**config.mk**
```make
export PLATFORM = asap7
export DESIGN_NAME = multicycle_control_fsm
export DESIGN_NICKNAME = d
export VERILOG_FILES = /design/src/rtl/ctrl_pkg.sv /design/src/rtl/alu_decoder.sv /design/src/rtl/multicycle_control_fsm.sv
export SDC_FILE = /design/constraint.sdc
export NUM_CORES = 1
export LEC_CHECK = 0
export BUFFER_PORTS_ARGS = -buffer_cell BUFx4_ASAP7_75t_R
export CAP_MARGIN = 20
export CORE_ASPECT_RATIO = 0.9
export CORE_MARGIN = 0.75
export CORE_UTILIZATION = 42
export CORNER = WC
export CTS_CLUSTER_DIAMETER = 40
export CTS_CLUSTER_SIZE = 8
export DETAILED_ROUTE_END_ITERATION = 7
export GPL_TIMING_DRIVEN = 1
export PLACE_DENSITY = 0.79
export SLEW_MARGIN = 5
export SYNTH_ARGS = -nofsm -noshare
export SYNTH_HDL_FRONTEND = slang
export SYNTH_SLANG_ARGS = --single-unit
```
**constraint.sdc**
```tcl
# times in ps, capacitances in fF
create_clock -name clk -period 280 [get_ports clk]
set_input_delay 42 -clock clk [delete_from_list [all_inputs] [get_ports clk]]
set_output_delay 42 -clock clk [all_outputs]
set_load 1 [all_outputs]
```
**src/rtl/ctrl_pkg.sv**
```systemverilog
// Shared encodings for the multicycle controller: FSM states, opcodes,
// ALUOp / ALUControl / ImmSrc codes and the supported-opcode check.
package ctrl_pkg;

    typedef enum logic [3:0] {
        StFetch    = 4'd0,
        StDecode   = 4'd1,
        StMemAdr   = 4'd2,
        StMemRead  = 4'd3,
        StMemWb    = 4'd4,
        StMemWrite = 4'd5,
        StExecuteR = 4'd6,
        StExecuteI = 4'd7,
        StAluWb    = 4'd8,
        StJal      = 4'd9,
        StBeq      = 4'd10
    } state_t;

    localparam logic [6:0] OpLoad  = 7'b0000011;
    localparam logic [6:0] OpStore = 7'b0100011;
    localparam logic [6:0] OpRType = 7'b0110011;
    localparam logic [6:0] OpIType = 7'b0010011;
    localparam logic [6:0] OpJal   = 7'b1101111;
    localparam logic [6:0] OpBeq   = 7'b1100011;

    typedef enum logic [1:0] {
        AluOpAdd   = 2'b00,
        AluOpSub   = 2'b01,
        AluOpFunct = 2'b10
    } alu_op_t;

    localparam logic [2:0] AluAdd = 3'b000;
    localparam logic [2:0] AluSub = 3'b001;
    localparam logic [2:0] AluAnd = 3'b010;
    localparam logic [2:0] AluOr  = 3'b011;
    localparam logic [2:0] AluSlt = 3'b101;

    localparam logic [1:0] ImmI = 2'b00;
    localparam logic [1:0] ImmS = 2'b01;
    localparam logic [1:0] ImmB = 2'b10;
    localparam logic [1:0] ImmJ = 2'b11;

    function automatic logic is_legal_op(input logic [6:0] op);
        case (op)
            OpLoad, OpStore, OpRType, OpIType, OpJal, OpBeq: is_legal_op = 1'b1;
            default:                                         is_legal_op = 1'b0;
        endcase
    endfunction

endpackage

```
**src/rtl/alu_decoder.sv**
```systemverilog
// ALU decoder: maps the controller's ALUOp plus funct fields to ALUControl.
module alu_decoder
    import ctrl_pkg::*;
(
    input  alu_op_t     i_alu_op,
    input  logic [2:0]  i_funct3,
    input  logic        i_op_b5,
    input  logic        i_funct7b5,
    output logic [2:0]  o_alu_control
);

    // Decode ALU function; funct3 only matters for register/immediate ALU ops
    always_comb begin
        o_alu_control = AluAdd;
        case (i_alu_op)
            AluOpAdd: o_alu_control = AluAdd;
            AluOpSub: o_alu_control = AluSub;
            AluOpFunct: begin
                case (i_funct3)
                    // sub only for R-type (op[5]=1); addi never subtracts
                    3'b000:  o_alu_control = (i_op_b5 & i_funct7b5) ? AluSub : AluAdd;
                    3'b010:  o_alu_control = AluSlt;
                    3'b110:  o_alu_control = AluOr;
                    3'b111:  o_alu_control = AluAnd;
                    default: o_alu_control = AluAdd;
                endcase
            end
            default: o_alu_control = AluAdd;
        endcase
    end

endmodule

```
**src/rtl/multicycle_control_fsm.sv**
```systemverilog
// Main controller for the multicycle RV32I-subset core: sequences
// fetch/decode/execute/memory/writeback and drives datapath selects/enables.
module multicycle_control_fsm
    import ctrl_pkg::*;
#(
    parameter bit USE_MEM_READY = 1'b0
) (
    input  logic       clk,
    input  logic       reset,
    input  logic [6:0] op,
    input  logic [2:0] funct3,
    input  logic       funct7b5,
    input  logic       Zero,
    input  logic       MemReady,
    output logic       PCWrite,
    output logic       AdrSrc,
    output logic       MemWrite,
    output logic       IRWrite,
    output logic       RegWrite,
    output logic [1:0] ResultSrc,
    output logic [1:0] ALUSrcA,
    output logic [1:0] ALUSrcB,
    output logic [1:0] ImmSrc,
    output logic [2:0] ALUControl,
    output logic       IllegalInstr
);

    state_t  r_state;
    alu_op_t w_alu_op;
    logic    w_mem_ok;
    logic    w_pc_update;
    logic    w_branch;
    logic    w_ir_write;
    logic    w_reg_write;
    logic    w_mem_write;
    logic    w_illegal;

    // Memory handshake is bypassed entirely when MemReady is not in use
    assign w_mem_ok = !USE_MEM_READY || MemReady;

    // State register and transitions; reset aborts any instruction in flight
    always_ff @(posedge clk or posedge reset) begin
        if (reset) begin
            r_state <= StFetch;
        end else begin
            case (r_state)
                StFetch:    if (w_mem_ok) r_state <= StDecode;
                StDecode: begin
                    case (op)
                        OpLoad, OpStore: r_state <= StMemAdr;
                        OpRType:         r_state <= StExecuteR;
                        OpIType:         r_state <= StExecuteI;
                        OpJal:           r_state <= StJal;
                        OpBeq:           r_state <= StBeq;
                        default:         r_state <= StFetch;
                    endcase
                end
                StMemAdr:   r_state <= op[5] ? StMemWrite : StMemRead;
                StMemRead:  if (w_mem_ok) r_state <= StMemWb;
                StMemWb:    r_state <= StFetch;
                StMemWrite: if (w_mem_ok) r_state <= StFetch;
                StExecuteR: r_state <= StAluWb;
                StExecuteI: r_state <= StAluWb;
                StJal:      r_state <= StAluWb;
                StAluWb:    r_state <= StFetch;
                StBeq:      r_state <= StFetch;
                default:    r_state <= StFetch;
            endcase
        end
    end

    // Moore decode of datapath controls from the current state
    always_comb begin
        w_pc_update = 1'b0;
        w_branch    = 1'b0;
        w_ir_write  = 1'b0;
        w_reg_write = 1'b0;
        w_mem_write = 1'b0;
        w_illegal   = 1'b0;
        w_alu_op    = AluOpAdd;
        AdrSrc      = 1'b0;
        ResultSrc   = 2'b00;
        ALUSrcA     = 2'b00;
        ALUSrcB     = 2'b00;
        case (r_state)
            StFetch: begin
                ALUSrcB     = 2'b10;
                ResultSrc   = 2'b10;
                // A stalled fetch must leave PC and IR untouched
                w_ir_write  = w_mem_ok;
                w_pc_update = w_mem_ok;
            end
            StDecode: begin
                ALUSrcA   = 2'b01;
                ALUSrcB   = 2'b01;
                w_illegal = !is_legal_op(op);
            end
            StMemAdr: begin
                ALUSrcA = 2'b10;
                ALUSrcB = 2'b01;
            end
            StMemRead: begin
                AdrSrc = 1'b1;
            end
            StMemWb: begin
                ResultSrc   = 2'b01;
                w_reg_write = 1'b1;
            end
            StMemWrite: begin
                AdrSrc      = 1'b1;
                w_mem_write = 1'b1;
            end
            StExecuteR: begin
                ALUSrcA  = 2'b10;
                w_alu_op = AluOpFunct;
            end
            StExecuteI: begin
                ALUSrcA  = 2'b10;
                ALUSrcB  = 2'b01;
                w_alu_op = AluOpFunct;
            end
            StAluWb: begin
                w_reg_write = 1'b1;
            end
            StJal: begin
                ALUSrcA     = 2'b01;
                ALUSrcB     = 2'b10;
                w_pc_update = 1'b1;
            end
            StBeq: begin
                ALUSrcA  = 2'b10;
                w_alu_op = AluOpSub;
                w_branch = 1'b1;
            end
            default: ;
        endcase
    end

    // Immediate format follows the opcode directly, independent of state
    always_comb begin
        case (op)
            OpStore: ImmSrc = ImmS;
            OpBeq:   ImmSrc = ImmB;
            OpJal:   ImmSrc = ImmJ;
            default: ImmSrc = ImmI;
        endcase
    end

    // Write enables are forced low for the whole reset pulse
    assign PCWrite      = !reset && ((w_branch && Zero) || w_pc_update);
    assign IRWrite      = !reset && w_ir_write;
    assign RegWrite     = !reset && w_reg_write;
    assign MemWrite     = !reset && w_mem_write;
    assign IllegalInstr = !reset && w_illegal;

    alu_decoder u_alu_decoder (
        .i_alu_op      (w_alu_op),
        .i_funct3      (funct3),
        .i_op_b5       (op[5]),
        .i_funct7b5    (funct7b5),
        .o_alu_control (ALUControl)
    );

endmodule

```
==> Word level (Yosys, flattened, before mapping) <==
Cells that the tools add are included.
{ "totals": {"ff_bits": 4, "out_inout_bits": 17, "in_bits": 15, "elab_cells": 64} }
{ "classes": {"n_mux": 20, "n_reduce_logical": 21, "bitwise": 1, "eq_ne": 21} }
{ "ops": {"columns": ["operator", "n"], "rows": [
  ["$pmux W4 S5", 2],
  ["$eq A4 B3 Y1 const B", 4],
  ["$pmux W2 S2", 4],
  ["$eq A7 B6 Y1 const B", 2],
  ["$eq A7 B7 Y1 const B", 2],
  ["$eq A4 B4 Y1 const B", 3],
  ["$pmux W3 S4", 1],
  ["$reduce_or A2 Y1", 6],
  ["$mux W1", 10],
  ["$eq A4 B2 Y1 const B", 2],
  ["$eq A7 B2 Y1 const B", 1],
  ["$eq A7 B5 Y1 const B", 1],
  ["$eq A3 B3 Y1 const B", 2],
  ["$logic_and A1 B1 Y1", 6],
  ["$pmux W2 S3", 1],
  ["$pmux W3 S2", 1],
  ["$reduce_or A3 Y1", 2],
  ["$reduce_or A6 Y1", 1],
  ["$eq A4 B1 Y1 const B", 1],
  ["$logic_not A4 Y1", 1],
  ["$reduce_or A4 Y1", 1],
  ["$eq A3 B2 Y1 const B", 1],
  ["$logic_not A3 Y1", 1],
  ["$mux W3", 1],
  ["other kinds (5)", 6]
]} }

==> Longest topological paths before layout <==
Gate-level depths: netlist (run 1).
{ "logic_depth": {"word_depth": 7, "ltp_mapped": 5, "depth_no_buf": 4} }

==> By module <==
A second synthesis (run 1) with hierarchy kept.
{ "hier_totals": {"cells_unflattened": 76, "area_unflattened_um2": 8.398} }
{ "by_module_without_submodules": {"columns": ["mod", "seq_area_each_um2", "area_per_inst_um2", "instances", "cells_per_inst"], "rows": [
  ["multicycle_control_fsm", 1.516, 7.523, 1, 66],
  ["alu_decoder", 0.000, 0.875, 1, 10]
]} }

==> Least setup slack after synthesis (run 1) <==
Ideal clock, no wire load.
{ "synth_timing": {"path_type": "register -> output", "startpoint": "reg r_state[2]", "endpoint": "out IllegalInstr", "path_stages_with_launch": 6, "t_required_ps": 238.0, "setup_slack_ps": -36.5, "arrival_time_ps": 274.5, "path_buffers": 2, "path_cell_list": "DFFASRHQNx1 > BUFx6f > AND2x4 > AND3x2 > OA211x2 > BUFx2"} }
{ "synth_between": {"elab_chain_cells": 3} }
{ "synth_rtl": {"columns": ["element", "line", "text"], "rows": [
  ["start: declaration", "multicycle_control_fsm.sv:28", "state_t r_state;"],
  ["start signal: assignment", "multicycle_control_fsm.sv:44", "r_state <= StFetch;"],
  ["start signal: assignment", "multicycle_control_fsm.sv:47", "StFetch: if (w_mem_ok) r_state <= StDecode;"],
  ["start signal: assignment", "multicycle_control_fsm.sv:50", "OpLoad, OpStore: r_state <= StMemAdr;"],
  ["$eq A4 B1 Y1", "multicycle_control_fsm.sv:85", "case (r_state)"],
  ["$mux W1", "multicycle_control_fsm.sv:85", null],
  ["$logic_and A1 B1 Y1", "multicycle_control_fsm.sv:154", "assign IllegalInstr = !reset && w_illegal;"],
  ["end: declaration", "multicycle_control_fsm.sv:25", "output logic IllegalInstr"]
]} }
No other way between the ends.

==> Worst setup path in the final report (run 1) <==
{ "layout_timing": {"startpoint": "reg r_state[1]", "endpoint": "out ALUSrcB[0]"} }
{ "layout_between": {"elab_chain_cells": 3, "elab_cells_between_ends": 8, "classes_between": "eq/ne (4); mux (1); reduce/logical (3)"} }
{ "layout_rtl": {"columns": ["element", "line", "text"], "rows": [
  ["$eq A4 B1 Y1, or another cell as far along", "multicycle_control_fsm.sv:85", null],
  ["$reduce_or A3 Y1 (no line) / $reduce_or A2 Y1 (equally long branches)", null, null],
  ["$pmux W2 S2 *", "multicycle_control_fsm.sv:85", null],
  ["end: declaration", "multicycle_control_fsm.sv:22", "output logic [1:0] ALUSrcB,"]
]} }
Mark *: on every way between the ends. The rest lies on a longest branch, timed or not.

==> results of run 1 <==
-- worst max path at each step --
stage | startpoint | depth (start not counted) | endpoint
final | r_state[1] | 6 | ALUSrcB[0]
after floorplan | r_state[2] | 5 | IllegalInstr
after detailed placement | r_state[2] | 5 | ALUSrcA[1]
after CTS | r_state[1] | 5 | ALUSrcB[0]
after global routing | r_state[1] | 6 | ALUSrcB[0]
after global placement | r_state[1] | 4 | IllegalInstr
-- repair_timing --
| item | in CTS | in global routing |
|---|---|---|
| gates resized for setup | 38 | 21 |
| setup buffers | 10 | 5 |
| pin swaps | 16 | 10 |
| cloned | 0 | 0 |
| endpoints found under the setup margin | 20 | 21 |
| endpoints found under the hold margin | 0 | 0 |
-- area by class of cell --
class	count	area, µm²
clock buffer	3	0.2187
fill	72	2.697
inverter	7	0.4082
multi-input combinational	53	6.488
sequential	4	1.516
tap	30	0.8748
tie	4	0.1750
timing repair buffer	64	6.648
-- critical path, stage by stage, from the launching register on --
cell         delay (ps)
DFFASRHQNx1         115
BUFx3                48
INVx3                15
BUFx3                25
AND3x1               36
OA21x2               34
BUFx6f               23
-- power breakdown --
group / leakage (nW) / internal (mW) / switching [mW]
combinational: 269 / 0.0745 / 0.0440
sequential: 7.96 / 0.0125 / 0.00149
clock: 2.83 / 0.00842 / 0.00663
total: 280 / 0.0954 / 0.0521
-- cells by family (layout without fill, tap and decap cells) --
kind of cell,count (synthesis),in the layout,synth area share (%)
other,1,4,0.5217
buffers and inverters,14,74,14.26
xor gates and xnor gates,2,2,3.826
DFF,4,4,18.09
and+or+nand+nor,37,37,44.70
AOI/OAI and AO/OA,14,14,18.61
-- metal layers --
metal	wire (µm)	vias up	global-route usage [%]
M1	-	376	-
M2	94	516	20.09
M3	137	94	18.66
M4	35	24	3.822
M5	15	0	4.534
M6	0	0	0
M7	0	-	0
-- per-stage QoR --
step	utilization [%]	instance area [µm²]
6_report	85.82	16.33
5_1_grt	85.82	16.33
4_1_cts	81.23	15.45
3_5_place_dp	71.03	13.52
3_3_place_gp	71.03	13.52
2_1_floorplan	-	8.515
-- placed cells by master, fill, tap and decap left out, types with 2 or more instances in the layout --
cell         Yosys  final
AND3x4           0      2
INVx3            0      3
BUFx4            0     11
BUFx4f           0     11
DFFASRHQNx1      4      4
AO32x1           2      2
AND2x2           7      5
AND5x2           0      3
OA211x2          3      3
NOR2x1           6      6
OA21x2           5      5
INVx1            6      3
AND3x1           9      8
AND2x4           1      3
BUFx2            2     20
XOR2x2           2      2
BUFx3            0     11
TIEHIx1          1      4
AND4x1           2      2
OR3x1            2      2
BUFx6f           5     14
==> flow_metrics.env, run 1 <==
export IMPL_htreeDepth=1
export IMPL_place_ws_ps=-63.36
export IMPL_die_h_um=5.738
export IMPL_largest_reg_flops=4
export IMPL_grt_pass1_wl_um=419
export IMPL_crit_arrival_ps=350
export IMPL_drtAntennaViolNets=0
export IMPL_clk_latency_ps=53
export IMPL_fmaxAchievable_ghz=2.554
export IMPL_leakagePower_nw=279.6
export IMPL_netlist_top_cells_area="DFFASRHQNx1 18%, AND3x1 9.4%, BUFx6f 8.7%"
export IMPL_via_per_inst=6.121
export IMPL_drive_gt1_share_pct=74.07
export IMPL_yosysTopAreaCellShare_pct=18.09
export IMPL_clkTransAtPathRegs_ps=19
export IMPL_power_mw=0.1478
export IMPL_yosys_warnings=1
export IMPL_largest_register="r_state"
export IMPL_fin_setup_tns_ps=-1501
export IMPL_powerDensity_nw_per_um2=9053
export IMPL_crit_type="reg -> out"
export IMPL_hp_class="in -> reg"
export IMPL_grt_remaining_overflow=0
export IMPL_syn_to_final_growth_pct=94.79
export IMPL_drv_slew=0
export IMPL_ys_seq_area_share_pct=18.09
export IMPL_max_cap_violations=0
export IMPL_rr_worst_depth=5
export IMPL_hold_violations=0
export IMPL_grt_pass1_vias=990
export IMPL_cp_end_kind="primary output"
export IMPL_rsz0062_at_grt="true"
export IMPL_status="finished with violations"
export IMPL_violations="setup timing"
export IMPL_cts_sinks=4
export IMPL_postCtsHoldBufs=0
export IMPL_die_w_um=6.209
export IMPL_core_um2=19.03
export IMPL_cp_max_fo=5
export IMPL_start_util_pct=44.06
export IMPL_placedCellCount=153
export IMPL_post_synth_top_count_cell="AND3x1"
export IMPL_rows=15
export IMPL_drc=0
export IMPL_ios=32
export IMPL_place_gp_congestion=0.4885
export IMPL_first_iter_violations=15
export IMPL_wirelength_um=282
export IMPL_top_regs="r_state: 4 flops"
export IMPL_route_vias_total=1010
export IMPL_layout_cells_non_filler=165
export IMPL_grt_max_degree=9
export IMPL_grt_usage_pct=9.619
export IMPL_dieArea_um2=35.63
export IMPL_ys_seq_elements=4
export IMPL_min_to="r_state[1]"
export IMPL_min_period_over_period_pct=139.8
export IMPL_cp_required_ps=238
export IMPL_wl_per_cell_um=1.709
export IMPL_max_vdd_ir_drop_v=0.004721
export IMPL_synth_ff_type="DFFASRHQNx1"
export IMPL_reg2reg_to="r_state[0]"
export IMPL_syn_area_per_cell_um2=0.1164
export IMPL_nNetsFinal=152
export IMPL_yosysTopAreaCell="DFFASRHQNx1"
export IMPL_setup_violations_final=19
export IMPL_hold_start="op[5]"
export IMPL_r2r_start="r_state[1]"
export IMPL_maxSlewHeadroom_pct=76.60
export IMPL_drt_first_pass_iters=2
export IMPL_syn_area_um2=8.383
export IMPL_clock_path_buffers=2
export IMPL_synth_cell_type_count=28
export IMPL_synthArstFlopShare_pct=100.0
export IMPL_min_period_ps=391.6
export IMPL_worst_pin_slew_ps=74.87
export IMPL_cts_tree="built"
export IMPL_numCtsBuffers=3
export IMPL_port_buffers=30
export IMPL_timing_hold_ws_ps=37.95
export IMPL_synth_top_cells_by_count="9 x AND3x1, 7 x AND2x2, 6 x INVx1, 6 x NOR2x1"
export IMPL_r2r_setup_slack_ps=-42
export IMPL_diodes=0
export IMPL_setup_slack_ps=-111.6
export IMPL_cp_start_kind="register"
export IMPL_synth_cells=72
export IMPL_dpl_hpwl_um=177.8
export IMPL_ctsRootBufferMaster="BUFx2"
export IMPL_skew_ps=3.350
export IMPL_hold_depth=3
Note: power is estimated with default switching activity, not from simulation.
==> run 2: changes to the inputs <==
Settings changed: CORE_UTILIZATION 42 to 44, CTS_BUF_LIST set to BUFx8_ASAP7_75t_R, PLACE_DENSITY 0.79 to 0.82.
==> run 2 against run 1 <==
The run still ends with setup timing unresolved. Worst setup slack got worse by 5.3 ps. Highest routed layer unchanged. Worst hold slack better by 1.2 ps. Count of clock-buffer cells in the layout is the same. Critical path depth down 2. Core utilization increased by 0.37 points. Critical path type unchanged.
==> flow_metrics.env, run 2 (synthesized netlist as in run 1, its figures left out) <==
export IMPL_power_mw=0.1744
export IMPL_final_cell_mix="17 x BUFx2, 14 x BUFx6f, 13 x BUFx4"
export IMPL_cp_max_fo=6
export IMPL_top_regs="r_state: 4 flops"
export IMPL_hold_violations=0
export IMPL_cp_end_kind="primary output"
export IMPL_grt_usage_pct=10.83
export IMPL_start_util_pct=45.09
export IMPL_max_cap_violations=0
export IMPL_cts_tree="built"
export IMPL_layout_commonest_cell="BUFx2"
export IMPL_crit_arrival_ps=355
export IMPL_ios=32
export IMPL_wl_per_cell_um=1.701
export IMPL_cp_required_ps=238
export IMPL_nFillCells=77
export IMPL_die_w_um=6.101
export IMPL_rsz0062_at_grt="true"
export IMPL_min_period_ps=396.9
export IMPL_first_iter_violations=15
export IMPL_nNetsFinal=151
export IMPL_setup_violations_final=19
export IMPL_route_vias_total=961
export IMPL_numCtsBuffers=3
export IMPL_dpl_hpwl_um=205.8
export IMPL_drv_slew=0
export IMPL_drt_first_pass_iters=4
export IMPL_largest_reg_flops=4
export IMPL_syn_to_final_growth_pct=91.14
export IMPL_leakagePower_nw=272.8
export IMPL_status="finished with violations"
export IMPL_cp_start_kind="register"
export IMPL_clk_latency_ps=57
export IMPL_wirelength_um=279
export IMPL_place_ws_ps=-59.98
export IMPL_fmaxAchievable_ghz=2.520
export IMPL_cts_sinks=4
export IMPL_grt_max_degree=8
export IMPL_via_per_inst=5.860
export IMPL_core_um2=18.59
export IMPL_layout_cells_non_filler=164
export IMPL_min_period_over_period_pct=141.7
export IMPL_die_h_um=5.641
export IMPL_place_gp_congestion=0.5078
export IMPL_powerDensity_nw_per_um2=10880
export IMPL_crit_type="reg -> out"
export IMPL_drtAntennaViolNets=0
export IMPL_ctsRootBufferMaster="BUFx8"
export IMPL_postCtsHoldBufs=0
export IMPL_violations="setup timing"
export IMPL_clock_path_buffers=2
export IMPL_worst_pin_slew_ps=96.13
export IMPL_clkTransAtPathRegs_ps=14
export IMPL_setup_slack_ps=-116.9
export IMPL_grt_pass1_vias=986
export IMPL_hp_class="in -> reg"
export IMPL_port_buffers=30
export IMPL_drive_gt1_share_pct=70.90
export IMPL_drc=0
export IMPL_skew_ps=0.7067
export IMPL_rows=15
export IMPL_max_vdd_ir_drop_v=0.004973
export IMPL_maxSlewHeadroom_pct=69.96
export IMPL_fin_util_pct=86.20
export IMPL_htreeDepth=1
export IMPL_placedCellCount=155
export IMPL_grt_pass1_wl_um=440
export IMPL_grt_remaining_overflow=0
export IMPL_dieArea_um2=34.42
export IMPL_largest_register="r_state"
export IMPL_diodes=0
[run 2: cell count changes in the layout (fill, tap and decap cells not counted), sizes merged]
cell	before	now
BUF	67	66
[run 2: path summary, 6_finish.rpt]
path	end	depth (start not counted)	slack, ps	startpoint
hold reg to reg	r_state[1]	4	168	r_state[0]
hold / removal	r_state[1]	3	39	op[5]
setup / recovery	IllegalInstr	4	-117	r_state[2]
max in group asynchronous	r_state[1]	3	194	reset
setup reg to reg	r_state[0]	6	-92	r_state[2]
min in group asynchronous	r_state[3]	3	61	reset
[run 2: worst max-delay path, cell delays in order, from the launching register on]
cell	delay, ps
DFFASRHQNx1	123
AND2x4	51
AND3x4	37
OA211x2	58
BUFx6f	28
[run 2: per-layer routing]
layer  vias up  GRT usage (%)  wire [µm]
M3          83          24.02        144
M4          17          5.026         33
M6           0              0          0
M2         487          20.62         91
M1         374              -          -
M5           0          2.646          9
M7           -              0          0
[run 2: cell type report]
cell class / count / area (µm²) / area share [%]
clock buffers: 3 / 0.5249 / 3.276
flip-flops and latches: 4 / 1.516 / 9.463
tie cells: 4 / 0.1750 / 1.092
multi-input cells: 53 / 6.094 / 38.03
inverters: 7 / 0.3353 / 2.093
well taps: 30 / 0.8748 / 5.460
repair buffers: 63 / 6.503 / 40.58
[run 2: where the power goes]
part,internal (mW),leakage (nW),switching [mW],total [mW]
sequential,0.0126,7.96,0.00170,0.0143
combinational,0.0804,255,0.0443,0.125
clock,0.0282,9.90,0.00690,0.0352
[run 2: metrics by stage]
stage	hold slack [ps]	setup TNS (ps)	area, µm²
detailed placement	98.41	-764.0	13.59
floorplan	36.30	-140.8	8.515
finish	39.10	-1813	16.02
global placement	93.83	-668.8	13.59
CTS	38.31	-1647	15.44
global route	40.90	-1896	16.02
[run 2: repair_timing]
action                                 CTS  global route
resized for setup                       37            14
setup endpoints to repair               20            21
endpoints found under the hold margin    0             0
gates cloned                             0             0
pin swaps                               18            15
setup buffers                            4             2
==> run 3: changes to the inputs <==
Settings changed: CORE_UTILIZATION 44 to 30, PLACE_DENSITY 0.82 to 0.62.
==> run 3 against run 2 <==
The run still ends with setup timing unresolved. Count of clock-buffer cells in the layout did not move. Combinational power fell by 4%. Total power fell by 3.4%. Sequential cell count did not move. Clock power fell by 3%. Critical path depth did not move. Largest cell class unchanged. Sequential share of layout area fell by 0.49 points. Highest routed layer unchanged. Clock skew fell by 0.11 ps. Core utilization fell by 24 points. Maximum frequency rose by 2.9%. Critical endpoint unchanged. First-iteration DRC count fell by 33%.
==> flow_metrics.env, run 3 (synthesized netlist as in run 1, its figures left out) <==
export IMPL_skew_ps=0.5995
export IMPL_drive_gt1_share_pct=71.43
export IMPL_ios=32
export IMPL_setup_slack_ps=-105.7
export IMPL_grt_remaining_overflow=0
export IMPL_r2r_setup_slack_ps=-29
export IMPL_diodes=0
export IMPL_via_per_inst=5.627
export IMPL_grt_pass1_vias=920
export IMPL_clk_latency_ps=57
export IMPL_rr_worst_depth=5
export IMPL_rows=18
export IMPL_wirelength_um=245
export IMPL_min_period_over_period_pct=137.7
export IMPL_p_int_mw=0.1187
export IMPL_dr_wl_m4_um=22
export IMPL_core_um2=27.03
export IMPL_layout_commonest_cell="BUFx6f"
export IMPL_crit_type="reg -> out"
export IMPL_port_buffers=30
export IMPL_drt_first_pass_iters=2
export IMPL_drtAntennaViolNets=0
export IMPL_cts_tree="built"
export IMPL_power_frac_clock_pct=20.3
export IMPL_drc=0
export IMPL_wl_per_cell_um=1.450
export IMPL_cp_required_ps=238
export IMPL_largest_register="r_state"
export IMPL_worst_pin_slew_ps=84.02
export IMPL_p_sw_mw=0.04947
export IMPL_route_vias_total=951
export IMPL_hold_violations=0
export IMPL_rsz0062_at_grt="true"
export IMPL_setup_violations_final=19
export IMPL_max_cap_violations=0
export IMPL_maxSlewHeadroom_pct=73.75
export IMPL_place_gp_congestion=0.5001
export IMPL_clock_path_buffers=2
export IMPL_die_h_um=6.515
export IMPL_cp_start_kind="register"
export IMPL_fmaxAchievable_ghz=2.593
export IMPL_top_regs="r_state: 4 flops"
export IMPL_hp_class="in -> async"
export IMPL_grt_usage_pct=6.649
export IMPL_die_w_um=7.072
export IMPL_r2r_start="r_state[1]"
export IMPL_grt_pass1_wl_um=383
export IMPL_drv_slew=0
export IMPL_syn_to_final_growth_pct=101.6
export IMPL_nFillCells=155
export IMPL_clkTransAtPathRegs_ps=13
export IMPL_postCtsHoldBufs=0
export IMPL_numCtsBuffers=3
export IMPL_drt_m2_wl_um=95
export IMPL_start_util_pct=31.01
export IMPL_reg2reg_to="r_state[2]"
export IMPL_status="finished with violations"
export IMPL_swShare_pct=29.36
export IMPL_htreeDepth=1
export IMPL_p_comb_share_pct=71.4
export IMPL_route_m3_wl_um=117
export IMPL_violations="setup timing"
export IMPL_final_cell_mix="20 x BUFx6f, 14 x BUFx4, 11 x BUFx2"
export IMPL_seqPwrFrac_pct=8.2
export IMPL_ctsRootBufferMaster="BUFx8"
export IMPL_crit_arrival_ps=344
export IMPL_first_iter_violations=10
export IMPL_nNetsFinal=150
export IMPL_leakagePower_nw=298.3
export IMPL_fin_util_pct=62.51
export IMPL_max_vdd_ir_drop_v=0.004763
export IMPL_dieArea_um2=46.07
export IMPL_powerDensity_nw_per_um2=9972
export IMPL_min_period_ps=385.7
export IMPL_cts_sinks=4
export IMPL_cp_end_kind="primary output"
export IMPL_dpl_hpwl_um=185.6
export IMPL_grt_max_degree=9
export IMPL_fin_setup_tns_ps=-1453
export IMPL_largest_reg_flops=4
export IMPL_cp_max_fo=5
[run 3: worst max-delay path by stage]
| stage | startpoint | endpoint | slack [ps] | cells after the start |
|---|---|---|---|---|
| after CTS | r_state[2] | RegWrite | -106 | 5 |
| after global routing | r_state[1] | IllegalInstr | -113 | 4 |
| final | r_state[1] | IllegalInstr | -106 | 4 |
| after detailed placement | r_state[2] | ALUSrcA[1] | -58 | 5 |
| after floorplan | r_state[2] | IllegalInstr | -36 | 5 |
| after global placement | r_state[2] | ALUSrcA[1] | -56 | 5 |
[run 3: final cells by class]
type | instances | area [µm²] | area share (%)
Sequential cell | 4 | 1.516 | 8.973
Timing Repair Buffer | 62 | 6.867 | 40.64
Clock buffer | 3 | 0.5249 | 3.106
Multi-Input combinational cell | 53 | 6.430 | 38.05
Tap cell | 36 | 1.050 | 6.212
Inverter | 7 | 0.3353 | 1.984
Tie cell | 4 | 0.1750 | 1.035
[run 3: power groups by stage]
stage	Sequential, mW	Clock [mW]	Combinational [mW]
floorplan	0.0139	0	0.0507
global route	0.0140	0.0352	0.125
detailed placement	0.0142	0	0.0878
finish	0.0139	0.0343	0.120
global placement	0.0142	0	0.0875
CTS	0.0139	0.0344	0.112
[run 3: metrics by stage]
stage / setup slack [ps] / cell area [µm²] / hold slack, ps / total power, mW / instances
5_1_grt: -113.3 / 16.90 / 16.70 / 0.1739 / 169
4_1_cts: -105.9 / 15.82 / 14.25 / 0.1602 / 167
6_report: -105.7 / 16.90 / 15.43 / 0.1685 / 169
2_1_floorplan: -36.47 / 8.515 / 36.30 / 0.06462 / 75
3_5_place_dp: -58.14 / 13.54 / 75.28 / 0.1021 / 157
3_3_place_gp: -56.13 / 13.54 / 75.07 / 0.1016 / 157
[run 3: metal layers]
| layer | track usage (%) | share of wire (%) | up-vias |
|---|---|---|---|
| M7 | 0 | 0 | - |
| M6 | 0 | 0 | 0 |
| M5 | 2.486 | 3.7 | 0 |
| M4 | 3.111 | 9.0 | 17 |
| M3 | 13.16 | 48 | 62 |
| M2 | 13.78 | 39 | 500 |
| M1 | - | - | 372 |
[run 3: what timing repair did]
action / CTS / global route
setup buffers: 8 / 4
resized for setup: 45 / 18
endpoints found under the setup margin: 20 / 20
pin swaps: 16 / 14
[run 3: worst max-delay path, cell delays in order (launching register included)]
cell and delay [ps]:
DFFASRHQNx1 113, AND2x4 49, AND3x4 38, OA211x2 58, BUFx6f 28
